File: config.mk
export PLATFORM = ihp-sg13g2
export DESIGN_NAME = sdram_req_scheduler
export DESIGN_NICKNAME = d
export VERILOG_FILES = /design/src/rtl/sdram_req_scheduler.sv
export SDC_FILE = /design/constraint.sdc
export NUM_CORES = 1
export LEC_CHECK = 0
export BUFFER_PORTS_ARGS = -buffer_cell sg13g2_buf_2
export CORE_ASPECT_RATIO = 1.25
export CORE_MARGIN = 22
export CORE_UTILIZATION = 55
export CTS_BUF_LIST = sg13g2_buf_4
export DETAILED_ROUTE_END_ITERATION = 12
export GPL_TIMING_DRIVEN = 0
export PLACE_DENSITY = 0.8
export SYNTH_ARGS = -nofsm -noshare
export SYNTH_HDL_FRONTEND = slang
export SYNTH_SLANG_ARGS = --single-unit
export TNS_END_PERCENT = 50
File: constraint.sdc
create_clock -name clk -period 2.8 [get_ports clk]
set_input_delay 0.28 -clock clk [delete_from_list [all_inputs] [get_ports clk]]
set_output_delay 0.28 -clock clk [all_outputs]
set_load 0.02 [all_outputs]
File: src/rtl/sdram_req_scheduler.sv
// Burst request scheduler: refresh first, then starved masters, then open-row hits, then round-robin.
// One command outstanding at a time; the open row of every bank is tracked for hit detection.
module sdram_req_scheduler #(
  parameter int N_MASTERS   = 2,
  parameter int W_HADDR     = 32,
  parameter int COLUMN_BITS = 10,
  parameter int ROW_BITS    = 13,
  parameter int W_BANKSEL   = 2,
  parameter int MAX_WAIT    = 4,
  localparam int W_MST      = (N_MASTERS > 1) ? $clog2(N_MASTERS) : 1
) (
  input  logic                           clk,
  input  logic                           rst,
  input  logic [N_MASTERS-1:0]           req_valid,
  input  logic [N_MASTERS-1:0]           req_write,
  input  logic [N_MASTERS*W_HADDR-1:0]   req_addr,
  output logic [N_MASTERS-1:0]           req_ready,
  input  logic                           refresh_req,
  output logic                           refresh_ack,
  output logic                           cmd_valid,
  input  logic                           cmd_ready,
  output logic                           cmd_refresh,
  output logic [W_MST-1:0]               cmd_master,
  output logic                           cmd_write,
  output logic [W_BANKSEL-1:0]           cmd_bank,
  output logic [ROW_BITS-1:0]            cmd_row,
  output logic [COLUMN_BITS-1:0]         cmd_col,
  output logic                           cmd_bank_open,
  output logic                           cmd_row_hit,
  input  logic                           done
);

  localparam int N_BANKS = 1 << W_BANKSEL;
  localparam int BANK_LO = COLUMN_BITS + 1;
  localparam int ROW_LO  = COLUMN_BITS + W_BANKSEL + 1;
  localparam logic [3:0] WAIT_MAX = 4'(MAX_WAIT);

  typedef enum logic [1:0] {S_IDLE, S_ISSUE, S_BUSY} state_e;

  state_e                 state_q;
  logic [W_MST-1:0]       last_grant_q;
  logic [3:0]             wait_cnt_q [N_MASTERS];
  logic [N_BANKS-1:0]     open_valid_q;
  logic [ROW_BITS-1:0]    open_row_q [N_BANKS];

  logic                   cmd_valid_q, cmd_refresh_q, cmd_write_q;
  logic                   cmd_bank_open_q, cmd_row_hit_q;
  logic [W_MST-1:0]       cmd_master_q;
  logic [W_BANKSEL-1:0]   cmd_bank_q;
  logic [ROW_BITS-1:0]    cmd_row_q;
  logic [COLUMN_BITS-1:0] cmd_col_q;

  logic [COLUMN_BITS-1:0] m_col  [N_MASTERS];
  logic [W_BANKSEL-1:0]   m_bank [N_MASTERS];
  logic [ROW_BITS-1:0]    m_row  [N_MASTERS];
  logic [N_MASTERS-1:0]   m_open, m_hit, forced_mask, hit_mask;
  logic [W_MST-1:0]       sel_master_d;
  logic                   accept;
  logic                   unused_addr;

  // Bit 0 and the bits above the row field carry no SDRAM meaning.
  assign unused_addr = ^req_addr;

  for (genvar k = 0; k < N_MASTERS; k++) begin : g_dec
    assign m_col[k]       = req_addr[k*W_HADDR + 1 +: COLUMN_BITS];
    assign m_bank[k]      = req_addr[k*W_HADDR + BANK_LO +: W_BANKSEL];
    assign m_row[k]       = req_addr[k*W_HADDR + ROW_LO +: ROW_BITS];
    assign m_open[k]      = open_valid_q[m_bank[k]];
    assign m_hit[k]       = m_open[k] && (open_row_q[m_bank[k]] == m_row[k]);
    assign forced_mask[k] = req_valid[k] && (wait_cnt_q[k] == WAIT_MAX);
  end

  assign hit_mask = req_valid & m_hit;

  function automatic logic [W_MST-1:0] rr_pick(input logic [N_MASTERS-1:0] mask,
                                               input logic [W_MST-1:0]     last);
    logic found;
    found   = 1'b0;
    rr_pick = '0;
    for (int k = 0; k < N_MASTERS; k++) begin
      if (!found && mask[k] && (k > int'(last))) begin
        rr_pick = W_MST'(k);
        found   = 1'b1;
      end
    end
    // Wrap around to the masters at or below the last grant.
    for (int k = 0; k < N_MASTERS; k++) begin
      if (!found && mask[k]) begin
        rr_pick = W_MST'(k);
        found   = 1'b1;
      end
    end
  endfunction

  assign sel_master_d = (|forced_mask) ? rr_pick(forced_mask, last_grant_q) :
                        (|hit_mask)    ? rr_pick(hit_mask, last_grant_q) :
                                         rr_pick(req_valid, last_grant_q);

  assign accept = cmd_valid_q && cmd_ready;

  always_comb begin
    req_ready = '0;
    for (int k = 0; k < N_MASTERS; k++) begin
      req_ready[k] = accept && !cmd_refresh_q && (cmd_master_q == W_MST'(k));
    end
  end

  assign refresh_ack   = accept && cmd_refresh_q;
  assign cmd_valid     = cmd_valid_q;
  assign cmd_refresh   = cmd_refresh_q;
  assign cmd_master    = cmd_master_q;
  assign cmd_write     = cmd_write_q;
  assign cmd_bank      = cmd_bank_q;
  assign cmd_row       = cmd_row_q;
  assign cmd_col       = cmd_col_q;
  assign cmd_bank_open = cmd_bank_open_q;
  assign cmd_row_hit   = cmd_row_hit_q;

  always_ff @(posedge clk or posedge rst) begin
    if (rst) begin
      state_q         <= S_IDLE;
      last_grant_q    <= W_MST'(N_MASTERS - 1);
      open_valid_q    <= '0;
      cmd_valid_q     <= 1'b0;
      cmd_refresh_q   <= 1'b0;
      cmd_write_q     <= 1'b0;
      cmd_master_q    <= '0;
      cmd_bank_q      <= '0;
      cmd_row_q       <= '0;
      cmd_col_q       <= '0;
      cmd_bank_open_q <= 1'b0;
      cmd_row_hit_q   <= 1'b0;
      for (int k = 0; k < N_MASTERS; k++) wait_cnt_q[k] <= '0;
      for (int b = 0; b < N_BANKS; b++) open_row_q[b] <= '0;
    end else begin
      case (state_q)
        S_IDLE: begin
          if (refresh_req) begin
            state_q         <= S_ISSUE;
            cmd_valid_q     <= 1'b1;
            cmd_refresh_q   <= 1'b1;
            cmd_write_q     <= 1'b0;
            cmd_master_q    <= '0;
            cmd_bank_q      <= '0;
            cmd_row_q       <= '0;
            cmd_col_q       <= '0;
            cmd_bank_open_q <= 1'b0;
            cmd_row_hit_q   <= 1'b0;
          end else if (|req_valid) begin
            state_q         <= S_ISSUE;
            cmd_valid_q     <= 1'b1;
            cmd_refresh_q   <= 1'b0;
            cmd_master_q    <= sel_master_d;
            cmd_write_q     <= req_write[sel_master_d];
            cmd_bank_q      <= m_bank[sel_master_d];
            cmd_row_q       <= m_row[sel_master_d];
            cmd_col_q       <= m_col[sel_master_d];
            cmd_bank_open_q <= m_open[sel_master_d];
            cmd_row_hit_q   <= m_hit[sel_master_d];
            last_grant_q    <= sel_master_d;
            for (int k = 0; k < N_MASTERS; k++) begin
              if (W_MST'(k) == sel_master_d) begin
                wait_cnt_q[k] <= '0;
              end else if (req_valid[k] && (wait_cnt_q[k] != WAIT_MAX)) begin
                wait_cnt_q[k] <= wait_cnt_q[k] + 4'd1;
              end
            end
          end
        end
        S_ISSUE: begin
          if (cmd_ready) begin
            state_q     <= S_BUSY;
            cmd_valid_q <= 1'b0;
            if (cmd_refresh_q) begin
              open_valid_q <= '0;
            end else begin
              open_valid_q[cmd_bank_q] <= 1'b1;
              open_row_q[cmd_bank_q]   <= cmd_row_q;
            end
          end
        end
        S_BUSY: begin
          if (done) state_q <= S_IDLE;
        end
        default: state_q <= S_IDLE;
      endcase
    end
  end

endmodule

# [Word-level counts from Yosys, hierarchy flattened]
# Cells that the tools add are included.
[op_classes] add_sub_neg=2 n_lt_le_gt_ge=11 eq_ne=12 mux=74 bitwise_logic=9 reduce_logical=44
[ops] cell="2-to-1 mux 13 bit" count=10
[ops] cell="binary-select mux 13 bit (select 2 bit)" count=2
[ops] cell="bitwise mux 52 bit" count=1
[ops] cell="2-to-1 mux 10 bit" count=5
[ops] cell="2-to-1 mux 1 bit" count=36
[ops] cell="demux 13 bit (select 2 bit)" count=1
[ops] cell="equality test 13 bit" count=2
[ops] cell="logical AND 1 bit" count=22
[ops] cell="2-to-1 mux 4 bit" count=5
[ops] cell="2-to-1 mux 2 bit" count=9
[ops] cell="AND reduction 3 bit" count=4
[ops] cell=">= comparator 3 bit, second input constant" count=3
[ops] cell="less-than comparator 2 x 3 -> 1 bit, second input constant" count=3
[ops] cell="NOT 2 -> 3 bit" count=3
[ops] cell="adder 4 x 1 -> 4 bit, second input constant" count=2
[ops] cell="equality test 4 x 3 -> 1 bit, second input constant" count=2
[ops] cell="!= test 4 x 3 -> 1 bit, second input constant" count=2
[ops] cell="AND reduction 4 bit" count=2
[ops] cell="zero test 1 bit" count=7
[ops] cell="one-hot mux 2 bit (3 select lines)" count=1
[ops] cell="nonzero test 2 bit" count=3
[ops] cell="OR reduction 2 bit" count=3
[ops] cell="binary-select mux 1 bit (select 2 bit)" count=2
[ops] cell="!= test 2 bit, second input constant" count=2
[ops] cell="17 further kinds" count=20
[totals] ff_bits=98 inputBits=73 output_inout_bits=34 elab_cells=170

# [Longest topological paths before layout]
# Gate-level depths: netlist of run 1.
[depth] word_depth=23 depth_mapped=12 mapped_depth_nobuf=9

# [Worst setup path before layout of run 1]
# No wires, ideal clock.
[synth_timing] path_kind="input port to flip-flop" startpoint="input port req_addr[11]" endpoint="register cmd_bank_open_q (netlist: cmd_bank_open)" t_arrival_ns=1.680 required_time_ns=2.681 slack_ns=1.001 path_stages=11 n_path_buf=4 path_cell_list="buf_2 > buf_8 > mux4_1 > xor2_1 > nor4_2 > nand4_1 > nand4_1 > buf_8 > buf_16 > mux2_1 > a21o_1"
[synth_between] elab_chain_len=18
[synth_rtl] element="start: declaration" line="16" text="input logic [N_MASTERS*W_HADDR-1:0] req_addr,"
[synth_rtl] element="NOT 2 -> 3 bit (implied by the code)" line="69" text="assign m_hit[k] = m_open[k] && (open_row_q[m_bank[k]] == m_row[k]);"
[synth_rtl] element="binary-select mux 13 bit (select 2 bit)" line="69"
[synth_rtl] element="2-to-1 mux 13 bit (implied by the code) (2 in a row)" line="69"
[synth_rtl] element="equality test 13 bit" line="69"
[synth_rtl] element="logical AND 1 bit" line="69"
[synth_rtl] element="bitwise AND 2 bit" line="73" text="assign hit_mask = req_valid & m_hit;"
[synth_rtl] element="logical AND 1 bit" line="88" text="if (!found && mask[k]) begin"
[synth_rtl] element="2-to-1 mux 1 bit" line="88"
[synth_rtl] element="zero test 1 bit" line="88"
[synth_rtl] element="logical AND 1 bit" line="88"
[synth_rtl] element="2-to-1 mux 1 bit" line="88"
[synth_rtl] element="2-to-1 mux 1 bit" line="96" text="(|hit_mask) ? rr_pick(hit_mask, last_grant_q) :"
[synth_rtl] element="2-to-1 mux 1 bit" line="95" text="assign sel_master_d = (|forced_mask) ? rr_pick(forced_mask, last_grant_q) :"
[synth_rtl] element="2-to-1 mux 1 bit (implied by the code) (*) (2 in a row)" line="158" text="cmd_bank_open_q <= m_open[sel_master_d];"
[synth_rtl] element="2-to-1 mux 1 bit (*)" line="149" text="end else if (|req_valid) begin"
[synth_rtl] element="2-to-1 mux 1 bit (*)" line="138" text="if (refresh_req) begin"
[synth_rtl] element="end signal: assignment" line="158"
[synth_rtl] element="end: declaration" line="47" text="logic cmd_bank_open_q, cmd_row_hit_q;"
# Mark *: on every way between the ends. The rest lies on a longest branch, timed or not. The select of a mux whose other input is x is not followed.
# A chain may end at the register's enable or synchronous reset.

# [Worst setup path in the final report of run 1]
[layout_timing] startpoint="input port req_addr[12]" endpoint="register cmd_row_q[4] (netlist: cmd_row[4])"
[layout_between] elab_chain_len=20
[layout_rtl] element="NOT 2 -> 3 bit (implied by the code)" line="69"
[layout_rtl] element="binary-select mux 13 bit (select 2 bit)" line="69"
[layout_rtl] element="2-to-1 mux 13 bit (implied by the code) (2 in a row)" line="69"
[layout_rtl] element="equality test 13 bit" line="69"
[layout_rtl] element="logical AND 1 bit (*)" line="69"
[layout_rtl] element="bitwise AND 2 bit (*)" line="73"
[layout_rtl] element="logical AND 1 bit" line="88"
[layout_rtl] element="2-to-1 mux 1 bit" line="88"
[layout_rtl] element="zero test 1 bit" line="88"
[layout_rtl] element="logical AND 1 bit" line="88"
[layout_rtl] element="2-to-1 mux 1 bit" line="88"
[layout_rtl] element="2-to-1 mux 1 bit (*)" line="96"
[layout_rtl] element="2-to-1 mux 1 bit (*)" line="95"
[layout_rtl] element="NOT 1 -> 2 bit (implied by the code) (*)" line="156" text="cmd_row_q <= m_row[sel_master_d];"
[layout_rtl] element="2-to-1 mux 13 bit (implied by the code) (*) (3 in a row)" line="156"
[layout_rtl] element="2-to-1 mux 13 bit (*)" line="149"
[layout_rtl] element="2-to-1 mux 13 bit (*)" line="138"
[layout_rtl] element="end signal: assignment" line="156"
[layout_rtl] element="end: declaration" line="50" text="logic [ROW_BITS-1:0] cmd_row_q;"
# Marked as above.

==> results.ini, run 1 <==
[run_status]
outcome = finished with violations
violations = fanout limit

[detailed_routing]
routed_wl_um = 21100
via_count = 4031
via_per_inst = 6.54
drtAntennaViolNets = 0
routedWlPerCell_um = 34.3
drt_iter0_drc = 293
drt_pass1_iterations = 4
route.detailed.drc = 0

[grt]
grt_pass1_vias = 4308
antenna_found_initial = 0
grt_pass1_wl_um = 31900
grt.total_usage_pct = 8.98
grt_max_degree = 17
grt_overflow = 0

[timing]
clock_skew_ns = 0.00858
setup_viol = 0
fmaxAchievable_mhz = 386
slew-limit-headroom_pct = 71.2
worst_slew_pin_slew_ns = 0.721
drv_slew = 0
drv_fanout = 1
timing.final.crit_period_ns = 2.59
fin_crit_sh_pct = 92.6
whs_ns = 0.123
rsz0062_at_grt = false
fin_ws_ns = 0.207
final.setup.tns_ns = 0
hold_violations = 0

[clocking]
path_clk_slew_ns = 0.05
cts_inserted_buffers = 17
cts_setup_buffers = 0
cts-resized-gates = 0
h-tree-depth = 4
clockRootBuffer = buf_4
cts_tree = built
cts.sinks = 98
clk-insertion-delay-late_ns = 0.30
cts_hold_buf = 0
clock_path_buffers = 2

[cells_and_area]
n_antenna_cell = 0
final_cells = 616
areaGrowthSynthToFinish_pct = 13.9
seqCellArea_sq_mm = 0.00480
fin_util_pct = 64.4
fin_nets = 677
drive_gt1_share_pct = 20.5
fillerInstances = 852
stdcell_area_sq_mm = 0.0114
multiInputGateArea_sq_mm = 0.00458

[logic_synthesis]
ys.flop_type = dfrbpq_1
avgSynthCellArea_sq_um = 21.9
synthXorXnorAreaFrac_pct = 4.19
synthSimpleGateAreaFrac_pct = 10.4
synth-compound-area-share_pct = 5.85
yosysTopAreaCell = dfrbpq_1
yosysUniqueCellTypes = 32
syn_nets = 532
synth_mux_area_share_pct = 25.2
netlist_area_sq_mm = 0.0100
synth.most_common_cell = dfrbpq_1
synth_warnings = 1
yosysSeqAreaShare_pct = 47.8
ys_ff_latch = 98
netlist.area_leader.share_pct = 47.8
ys_top_cells_by_area = dfrbpq_1 (48%), mux2_1 (17%), mux4_1 (8.0%)
netlist_top_cells_count = dfrbpq_1 (98), mux2_1 (92), nand2_1 (28), a21o_1 (27), and2_1 (27)
synthCells = 459
synth_comb_area_leader = multiplexers

[critical_path]
crit_path_max_incr_delay_ns = 0.26
path_common_cell = buf_1
rr_startpoint = open_row_q[29]$_DFFE_PP0P_
critPathRequiredTime_ns = 2.99
crit_path_max_fanout = 8
cp-startpoint = req_addr[12]
critical_path_buf_inv_count = 8
reg2reg_setup_slack_ns = 0.61
crit_chain = buf_2 > buf_16 > buf_1 > buf_8 > buf_1 > mux4_1 > xor2_1 > nor4_2 > nand4_1 > nand4_1 > buf_8 > buf_16 > buf_1 > mux2_1 > a21o_1
crit_type = primary input to flop
cp_slowest_cell = buf_1
cpLargestDelayFamily = buffers and inverters
worstSetupEndpointType = flop
crit_path_start_kind = primary input
crit_arrival_ns = 2.78

[floorplan]
die-area_sq_mm = 0.0322
taps = 0
core_area_sq_mm = 0.0178
die_w_um = 165
fp.dieH_um = 195
row_count = 39
start_util_pct = 56.6
num_io_pins = 107

[placement]
hpwlAfterDp_um = 16800
portBuffers = 89
place_ws_ns = -0.102
gp_congestion = 0.508
dp_cells = 585
placed_cell_area_sq_mm = 0.0111

[power]
finalPower_mw = 5.27
ir_drop_mv = 6.90
p_leak_nw = 470
p_per_area_mw_per_mm2 = 461

[worst_hold_path]
min_path_type = primary input to flop
min_from = done

[flow_run]
maxCapViolCount = 0

-- where the power goes --
| part | internal [mW] | switching (mW) | total [mW] |
|---|---|---|---|
| registers | 2.71 | 0.317 | 3.03 |
| logic | 0.919 | 0.760 | 1.68 |
| clock network | 0.237 | 0.324 | 0.561 |
-- state kept, by name, summed over array words and instances (netlist names), 2 cells and up --
signal and cells:
cmd_row 13, cmd_bank 2, state_q 2, open_row_q 52, cmd_col 10, open_valid_q 4
wait_cnt_q 8
-- cells in the final DEF (no fill, tap or decap), drive strengths merged --
cell type  instances
mux4              21
or3                2
nor2b              1
nor2              18
a21oi              6
nor3               8
nand4              9
nand2             28
xnor2             21
inv               34
nor4               6
a22oi              4
a21o              27
nand3              5
a221oi             2
and3               2
mux2              95
nand3b             1
or4                1
xor2               8
nand2b             5
dfrbpq            98
and2              27
o21ai             13
buf              170
or2                4
-- logic make-up (layout without fill, tap and decap cells) --
logic type	count (synthesis)	in the layout
and+or+nand+nor	117	117
muxes	116	116
DFF	98	98
AOI/OAI and AO/OA	52	52
buffers and inverters	47	204
xor gates and xnor gates	29	29
-- final cells by class --
class / instances / share of cell area, %
Multi-Input combinational cell: 314 / 40.0
Buffer: 27 / 4.87
Clock buffer: 17 / 2.16
Timing Repair Buffer: 126 / 9.40
Clock inverter: 14 / 0.666
Sequential cell: 98 / 41.9
Inverter: 20 / 0.951
-- path summary, 6_finish.rpt --
check	cells past startpoint	endpoint
min in group asynchronous	3	open_row_q[4]$_DFFE_PP0P_
hold reg to reg	2	cmd_row_hit$_DFFE_PP0P_
max in group asynchronous	6	open_row_q[0]$_DFFE_PP0P_
setup reg to reg	12	cmd_row[4]$_DFFE_PP0P_
hold / removal	2	state_q[1]$_DFFE_PP0P_
setup / recovery	15	cmd_row[4]$_DFFE_PP0P_
-- routing by layer --
| layer | global-route usage [%] | vias to the layer above | wire length, um |
|---|---|---|---|
| Metal4 | 0.456 | 0 | 860 |
| Metal5 | 0 | - | 0 |
| Metal3 | 13.2 | 91 | 8670 |
| Metal2 | 23.3 | 1906 | 11600 |
| Metal1 | - | 2034 | - |
Note: power is estimated with default switching activity, not from simulation.
==> run 2, diff against run 1 <==
- CORE_UTILIZATION: 55 -> 50
- PLACE_DENSITY: 0.8 -> 0.74
==> run 2 against run 1 <==
Net effect:
- clock-buffer cell count unchanged
- setup slack lost 0.059 ns
- the flow still finishes with violations (fanout limit)
- final area hardly changed
- combinational power barely moved
- largest cell class unchanged
- critical path depth stayed put
- register-to-register slack worse by 0.02 ns
- sequential share of layout area barely moved
- global-route usage down 0.52 points
==> results.ini, run 2 (same netlist as run 1, synthesis figures left out) <==
[run_status]
outcome = finished with violations
violations = fanout limit

[detailed_routing]
via_per_inst = 6.53  ; -0.19%
via_count = 4017  ; -0.35%
route.detailed.drc = 0  ; unchanged
routed_wl_um = 21500  ; +2.0%
routedWlPerCell_um = 35.0  ; +2.2%
drt_iter0_drc = 159  ; -46%
drt_pass1_iterations = 4  ; unchanged
drtAntennaViolNets = 0  ; unchanged

[clocking]
path_clk_slew_ns = 0.05  ; about the same
cts_tree = built
clockRootBuffer = buf_4
cts_inserted_buffers = 17  ; unchanged
cts_hold_buf = 0  ; unchanged
cts_setup_buffers = 0  ; unchanged
cts-resized-gates = 0  ; unchanged
clock_path_buffers = 2  ; unchanged
cts.sinks = 98  ; unchanged
clk-insertion-delay-late_ns = 0.30  ; about the same
h-tree-depth = 4  ; unchanged

[critical_path]
crit_path_max_incr_delay_ns = 0.28  ; +0.02 ns
crit_path_max_fanout = 8  ; unchanged
crit_path_start_kind = primary input
critical_path_buf_inv_count = 8  ; unchanged
cp_slowest_cell = buf_1
path_common_cell = buf_1
critPathRequiredTime_ns = 2.98  ; about the same
crit_arrival_ns = 2.83  ; +0.05 ns
worstSetupEndpointType = flop
cpLargestDelayFamily = buffers and inverters
crit_type = primary input to flop
crit_chain = buf_2 > buf_16 > buf_1 > buf_8 > buf_1 > mux4_1 > xor2_1 > nor4_2 > nand4_1 > nand4_1 > buf_8 > buf_16 > buf_1 > mux2_1 > a21o_1

[timing]
rsz0062_at_grt = false
drv_fanout = 1  ; unchanged
setup_viol = 0  ; unchanged
clock_skew_ns = 0.0110  ; +0.00246 ns
slew-limit-headroom_pct = 64.5  ; -6.7 points
drv_slew = 0  ; unchanged
worst_slew_pin_slew_ns = 0.890  ; +0.169 ns
hold_violations = 0  ; unchanged
fin_ws_ns = 0.149  ; -0.0587 ns
whs_ns = 0.127  ; +0.00426 ns
fin_crit_sh_pct = 94.7  ; +2.1 points
timing.final.crit_period_ns = 2.65  ; +0.0587 ns
fmaxAchievable_mhz = 377  ; -2.2%

[floorplan]
start_util_pct = 51.3  ; -5.2 points
fp.dieH_um = 202  ; +3.8%
core_area_sq_mm = 0.0196  ; +10%
taps = 0  ; unchanged
row_count = 41  ; +5.1%
die-area_sq_mm = 0.0346  ; +7.5%
num_io_pins = 107  ; unchanged
die_w_um = 171  ; +3.6%

[cells_and_area]
fin_nets = 676  ; -0.15%
seqCellArea_sq_mm = 0.00480  ; unchanged
layout_commonest_cell = dfrbpq_1
fillerInstances = 1020  ; +20%
areaGrowthSynthToFinish_pct = 13.9  ; about the same
final_cell_mix = dfrbpq_1 (98), mux2_1 (92), buf_2 (90), buf_1 (48), inv_1 (34)
n_antenna_cell = 0  ; unchanged
stdcell_area_sq_mm = 0.0114  ; about the same
largest_register = open_row_q
largest_reg_flops = 52  ; unchanged
drive_gt1_share_pct = 20.5  ; +0.033 points
multiInputGateArea_sq_mm = 0.00458  ; unchanged

[placement]
place_ws_ns = -0.159  ; -0.0574 ns
hpwlAfterDp_um = 17000  ; +1.4%
placed_cell_area_sq_mm = 0.0111  ; about the same
portBuffers = 89  ; unchanged
gp_congestion = 0.542  ; +6.8%

[power]
finalPower_mw = 5.27  ; about the same
p_per_area_mw_per_mm2 = 461  ; about the same
ir_drop_mv = 15.8  ; +130%
p_leak_nw = 578  ; +23%

[worst_hold_path]
min_path_type = primary input to flop

[flow_run]
maxCapViolCount = 0  ; unchanged

[grt]
antenna_found_initial = 0  ; unchanged
grt_overflow = 0  ; unchanged
grt_pass1_wl_um = 32100  ; +0.59%
grt_pass1_vias = 4265  ; -1.0%
grt_max_degree = 17  ; unchanged
grt.total_usage_pct = 8.46  ; -0.52 points

==> run 2: cell count changes in the layout (fill, tap and decap cells not counted), sizes merged <==
cell | before | now
buf | 170 | 169
==> run 2: report_power, final <==
group | total (mW) | internal (mW) | switching, mW
clock | 0.559 | 0.237 | 0.321
sequential | 3.04 | 2.72 | 0.325
combinational | 1.67 | 0.919 | 0.754
total | 5.27 | 3.87 | 1.40
==> run 2: stage by stage <==
| step | std cells | setup TNS [ns] | utilization (%) |
|---|---|---|---|
| 3_3_place_gp | 548 | -3.54 | 55.5 |
| 5_1_grt | 615 | 0 | 58.5 |
| 3_5_place_dp | 584 | -2.62 | 56.8 |
| 2_1_floorplan | 459 | 0 | - |
| 4_1_cts | 615 | 0 | 58.5 |
| 6_report | 615 | 0 | 58.5 |
==> run 2: path summary, 6_finish.rpt <==
| path | from | endpoint | slack (ns) | cells after the start |
|---|---|---|---|---|
| setup / recovery | req_addr[12] | cmd_col[9]$_DFFE_PP0P_ | 0.15 | 15 |
| hold / removal | done | state_q[1]$_DFFE_PP0P_ | 0.13 | 2 |
| setup reg to reg | open_row_q[37]$_DFFE_PP0P_ | cmd_col[9]$_DFFE_PP0P_ | 0.59 | 12 |
| hold reg to reg | cmd_row_hit$_DFFE_PP0P_ | cmd_row_hit$_DFFE_PP0P_ | 0.32 | 2 |
| max in group asynchronous | rst | cmd_row[1]$_DFFE_PP0P_ | 1.54 | 6 |
| min in group asynchronous | rst | wait_cnt_q[5]$_DFFE_PP0P_ | 0.40 | 3 |
==> run 2: worst register-to-register path, stage by stage (launching register included) <==
cell and delay (ns):
dfrbpq_1 0.20, mux2_1 0.16, xnor2_1 0.11, nand4_1 0.13, mux2_1 0.15, nor4_2 0.22
nand4_1 0.20, nand4_1 0.10, buf_8 0.12, buf_16 0.08, buf_1 0.25, mux2_1 0.25
a21o_1 0.13
==> run 2: layout make-up <==
cell class / instances / area share, %
flip-flops and latches: 98 / 42.0
multi-input cells: 314 / 40.0
repair buffers: 125 / 9.34
plain buffers: 27 / 4.87
clock buffers: 17 / 2.16
inverters: 20 / 0.952
clock inverters: 14 / 0.666
==> run 2: routing by layer <==
| layer | up-vias | GRT usage (%) | routed length (um) |
|---|---|---|---|
| Metal2 | 1881 | 21.5 | 11500 |
| Metal5 | - | 0 | 39 |
| Metal4 | 3 | 0.103 | 848 |
| Metal3 | 97 | 13.1 | 9150 |
| Metal1 | 2036 | - | - |
==> run 3, diff against run 2 <==
- PLACE_DENSITY: 0.74 -> 0.77
- clock period: 2.8 -> 2.13 ns (I/O delays scaled with it)
==> run 3 against run 2 <==
Net effect:
- the flow still finishes with violations (fanout limit)
- clock skew is 0.00087 ns higher
- core utilization is 0.40 points higher
- combinational power is 33% higher
- via count is 0.82% higher
- critical path depth stayed put
- non-clock buffer count is 2 higher
- sequential share of layout area is 0.28 points lower
- worst hold slack worse by 0.062 ns
- die area stayed put
- critical endpoint is now cmd_bank[0]$_DFFE_PP0P_
- largest power group unchanged
==> results.ini, run 3 (same netlist as run 1, synthesis figures left out) <==
[clocking]
clock_path_buffers = 2  ; unchanged
cts.sinks = 98  ; unchanged
cts_inserted_buffers = 17  ; unchanged
cts_tree = built
h-tree-depth = 4  ; unchanged
clockRootBuffer = buf_4
path_clk_slew_ns = 0.05  ; about the same
clk-insertion-delay-late_ns = 0.30  ; about the same

[worst_hold_path]
min_from = done
hold_depth = 2  ; unchanged
min_path_type = primary input to flop
whs_endpoint = state_q[1]$_DFFE_PP0P_

[detailed_routing]
metal3_length_um = 8990  ; -1.8%
drt_pass1_iterations = 4  ; unchanged
route.detailed.drc = 0  ; unchanged
routedWlPerCell_um = 34.0  ; -2.8%
dr_wl_metal4_um = 886  ; +4.5%
metal2Wirelength_um = 11100  ; -3.3%
via_count = 4050  ; +0.82%
routed_wl_um = 21000  ; -2.5%
drtAntennaViolNets = 0  ; unchanged
drt_iter0_drc = 157  ; -1.3%
via_per_inst = 6.56  ; +0.49%

[floorplan]
row_count = 41  ; unchanged
start_util_pct = 51.3  ; unchanged
taps = 0  ; unchanged
num_io_pins = 107  ; unchanged
die_w_um = 171  ; unchanged
core_area_sq_mm = 0.0196  ; unchanged
die-area_sq_mm = 0.0346  ; unchanged
fp.dieH_um = 202  ; unchanged

[critical_path]
crit_arrival_ns = 2.24  ; -0.59 ns
cp_slowest_cell = nor4_2
reg2regPathDepth = 12  ; unchanged
crit-reg2reg-capture = cmd_bank[0]$_DFFE_PP0P_
reg2reg_setup_slack_ns = 0.13  ; -0.46 ns
crit_path_max_incr_delay_ns = 0.25  ; -0.03 ns
crit_path_max_fanout = 8  ; unchanged
worstSetupEndpointType = flop
rr_startpoint = open_row_q[11]$_DFFE_PP0P_
crit_type = primary input to flop
crit_path_start_kind = primary input
critPathRequiredTime_ns = 2.32  ; -0.66 ns
crit_chain = buf_2 > buf_16 > buf_4 > buf_8 > buf_2 > mux4_1 > xor2_1 > nor4_2 > nand4_1 > nand4_1 > buf_8 > buf_16 > buf_4 > mux2_1 > a21o_1

[run_status]
outcome = finished with violations
violations = fanout limit

[timing]
drv_slew = 0  ; unchanged
whs_ns = 0.0645  ; -0.0623 ns
slew-limit-headroom_pct = 83.0  ; +18 points
hold_violations = 0  ; unchanged
clock_skew_ns = 0.0119  ; +0.000866 ns
fin_crit_sh_pct = 96.4
worst_slew_pin_slew_ns = 0.427  ; -0.463 ns
drv_fanout = 1  ; unchanged
final.setup.tns_ns = 0  ; unchanged
setup_viol = 0  ; unchanged
fmaxAchievable_mhz = 487
timing.final.crit_period_ns = 2.05

[grt]
antenna_found_initial = 0  ; unchanged
grt_pass1_wl_um = 31600  ; -1.5%
grt_overflow = 0  ; unchanged
grt_pass1_vias = 4295  ; +0.70%
grt_max_degree = 17  ; unchanged
grt.total_usage_pct = 8.24  ; -0.22 points

[cells_and_area]
n_antenna_cell = 0  ; unchanged
final_cell_mix = dfrbpq_1 (98), buf_2 (93), mux2_1 (92), buf_1 (42), inv_1 (34)
fillerInstances = 997  ; -2.3%
drive_gt1_share_pct = 22.0  ; +1.6 points
areaGrowthSynthToFinish_pct = 14.6
layout_commonest_cell = dfrbpq_1
stdcell_area_sq_mm = 0.0115  ; +0.68%
largest_reg_flops = 52  ; unchanged
largest_register = open_row_q
final_cells = 617  ; +0.33%
fin_nets = 678  ; +0.30%

[placement]
portBuffers = 89  ; unchanged
placed_cell_area_sq_mm = 0.0111  ; unchanged
dp_cells = 584  ; unchanged
gp_congestion = 0.545  ; +0.63%
hpwlAfterDp_um = 16600  ; -2.6%

[power]
p_leak_nw = 576  ; -0.25%
ir_drop_mv = 6.52  ; -59%
p_per_area_mw_per_mm2 = 603  ; +31%

[flow_run]
maxCapViolCount = 0  ; unchanged

[run 3: changes by cell type in the layout (fill, tap and decap cells not counted)]
cell	change
nor4_1	-2
buf_1	-6
buf_4	+5
buf_2	+3
nor4_2	+2
[run 3: layer usage]
layer,GRT usage (%),vias to the layer above,part of all wire [%]
Metal1,-,2037,-
Metal2,21.3,1924,53
Metal3,12.5,89,43
Metal4,0.0384,0,4.2
Metal5,0,-,0
[run 3: where the power goes]
| part | internal, mW | switching [mW] |
|---|---|---|
| clock | 0.312 | 0.417 |
| combinational | 1.22 | 0.996 |
| sequential | 3.57 | 0.427 |
[run 3: worst max-delay path, delay by kind of cell]
kind	cells	cell delay, ns
AND/OR/NAND/NOR	3	0.54
AO/OA/AOI/OAI	1	0.12
XOR/XNOR	1	0.13
buffers and inverters	8	0.86
multiplexers	2	0.36
[run 3: worst max-delay path by stage]
| stage | start | endpoint | slack [ns] |
|---|---|---|---|
| floorplan | rst | cmd_bank[0]$_DFFE_PP0P_ | 0.02 |
| global placement | rst | open_row_q[33]$_DFFE_PP0P_ | -0.64 |
| detailed placement | req_addr[12] | cmd_bank[0]$_DFFE_PP0P_ | -0.66 |
| CTS | req_addr[12] | cmd_bank[0]$_DFFE_PP0P_ | 0.004 |
| global route | open_row_q[33]$_DFFE_PP0P_ | cmd_row[12]$_DFFE_PP0P_ | -0.02 |
| finish | req_addr[12] | cmd_bank[0]$_DFFE_PP0P_ | 0.08 |
[run 3: area by class of cell]
| class | count | area (sq um) | area share, % |
|---|---|---|---|
| Timing Repair Buffer | 127 | 1120 | 9.77 |
| Multi-Input combinational cell | 314 | 4600 | 40.0 |
| Sequential cell | 98 | 4800 | 41.7 |
| Inverter | 20 | 109 | 0.945 |
| Clock buffer | 17 | 247 | 2.14 |
| Clock inverter | 14 | 76.2 | 0.662 |
| Buffer | 27 | 557 | 4.84 |
[run 3: what timing repair did]
item / in CTS / in global routing
setup endpoints to repair: 28 / 31
gates resized for setup: 8 / 7
hold buffers: 0 / 0
pin swaps: 0 / 5
setup buffers: 0 / 2
[run 3: stage by stage]
stage	util, %	power (mW)	worst slack (ns)
CTS	58.5	6.96	0.00366
floorplan	-	5.49	0.0208
detailed placement	56.8	6.23	-0.658
global placement	55.5	6.12	-0.645
finish	58.9	6.94	0.0759
global route	58.9	7.26	-0.0235
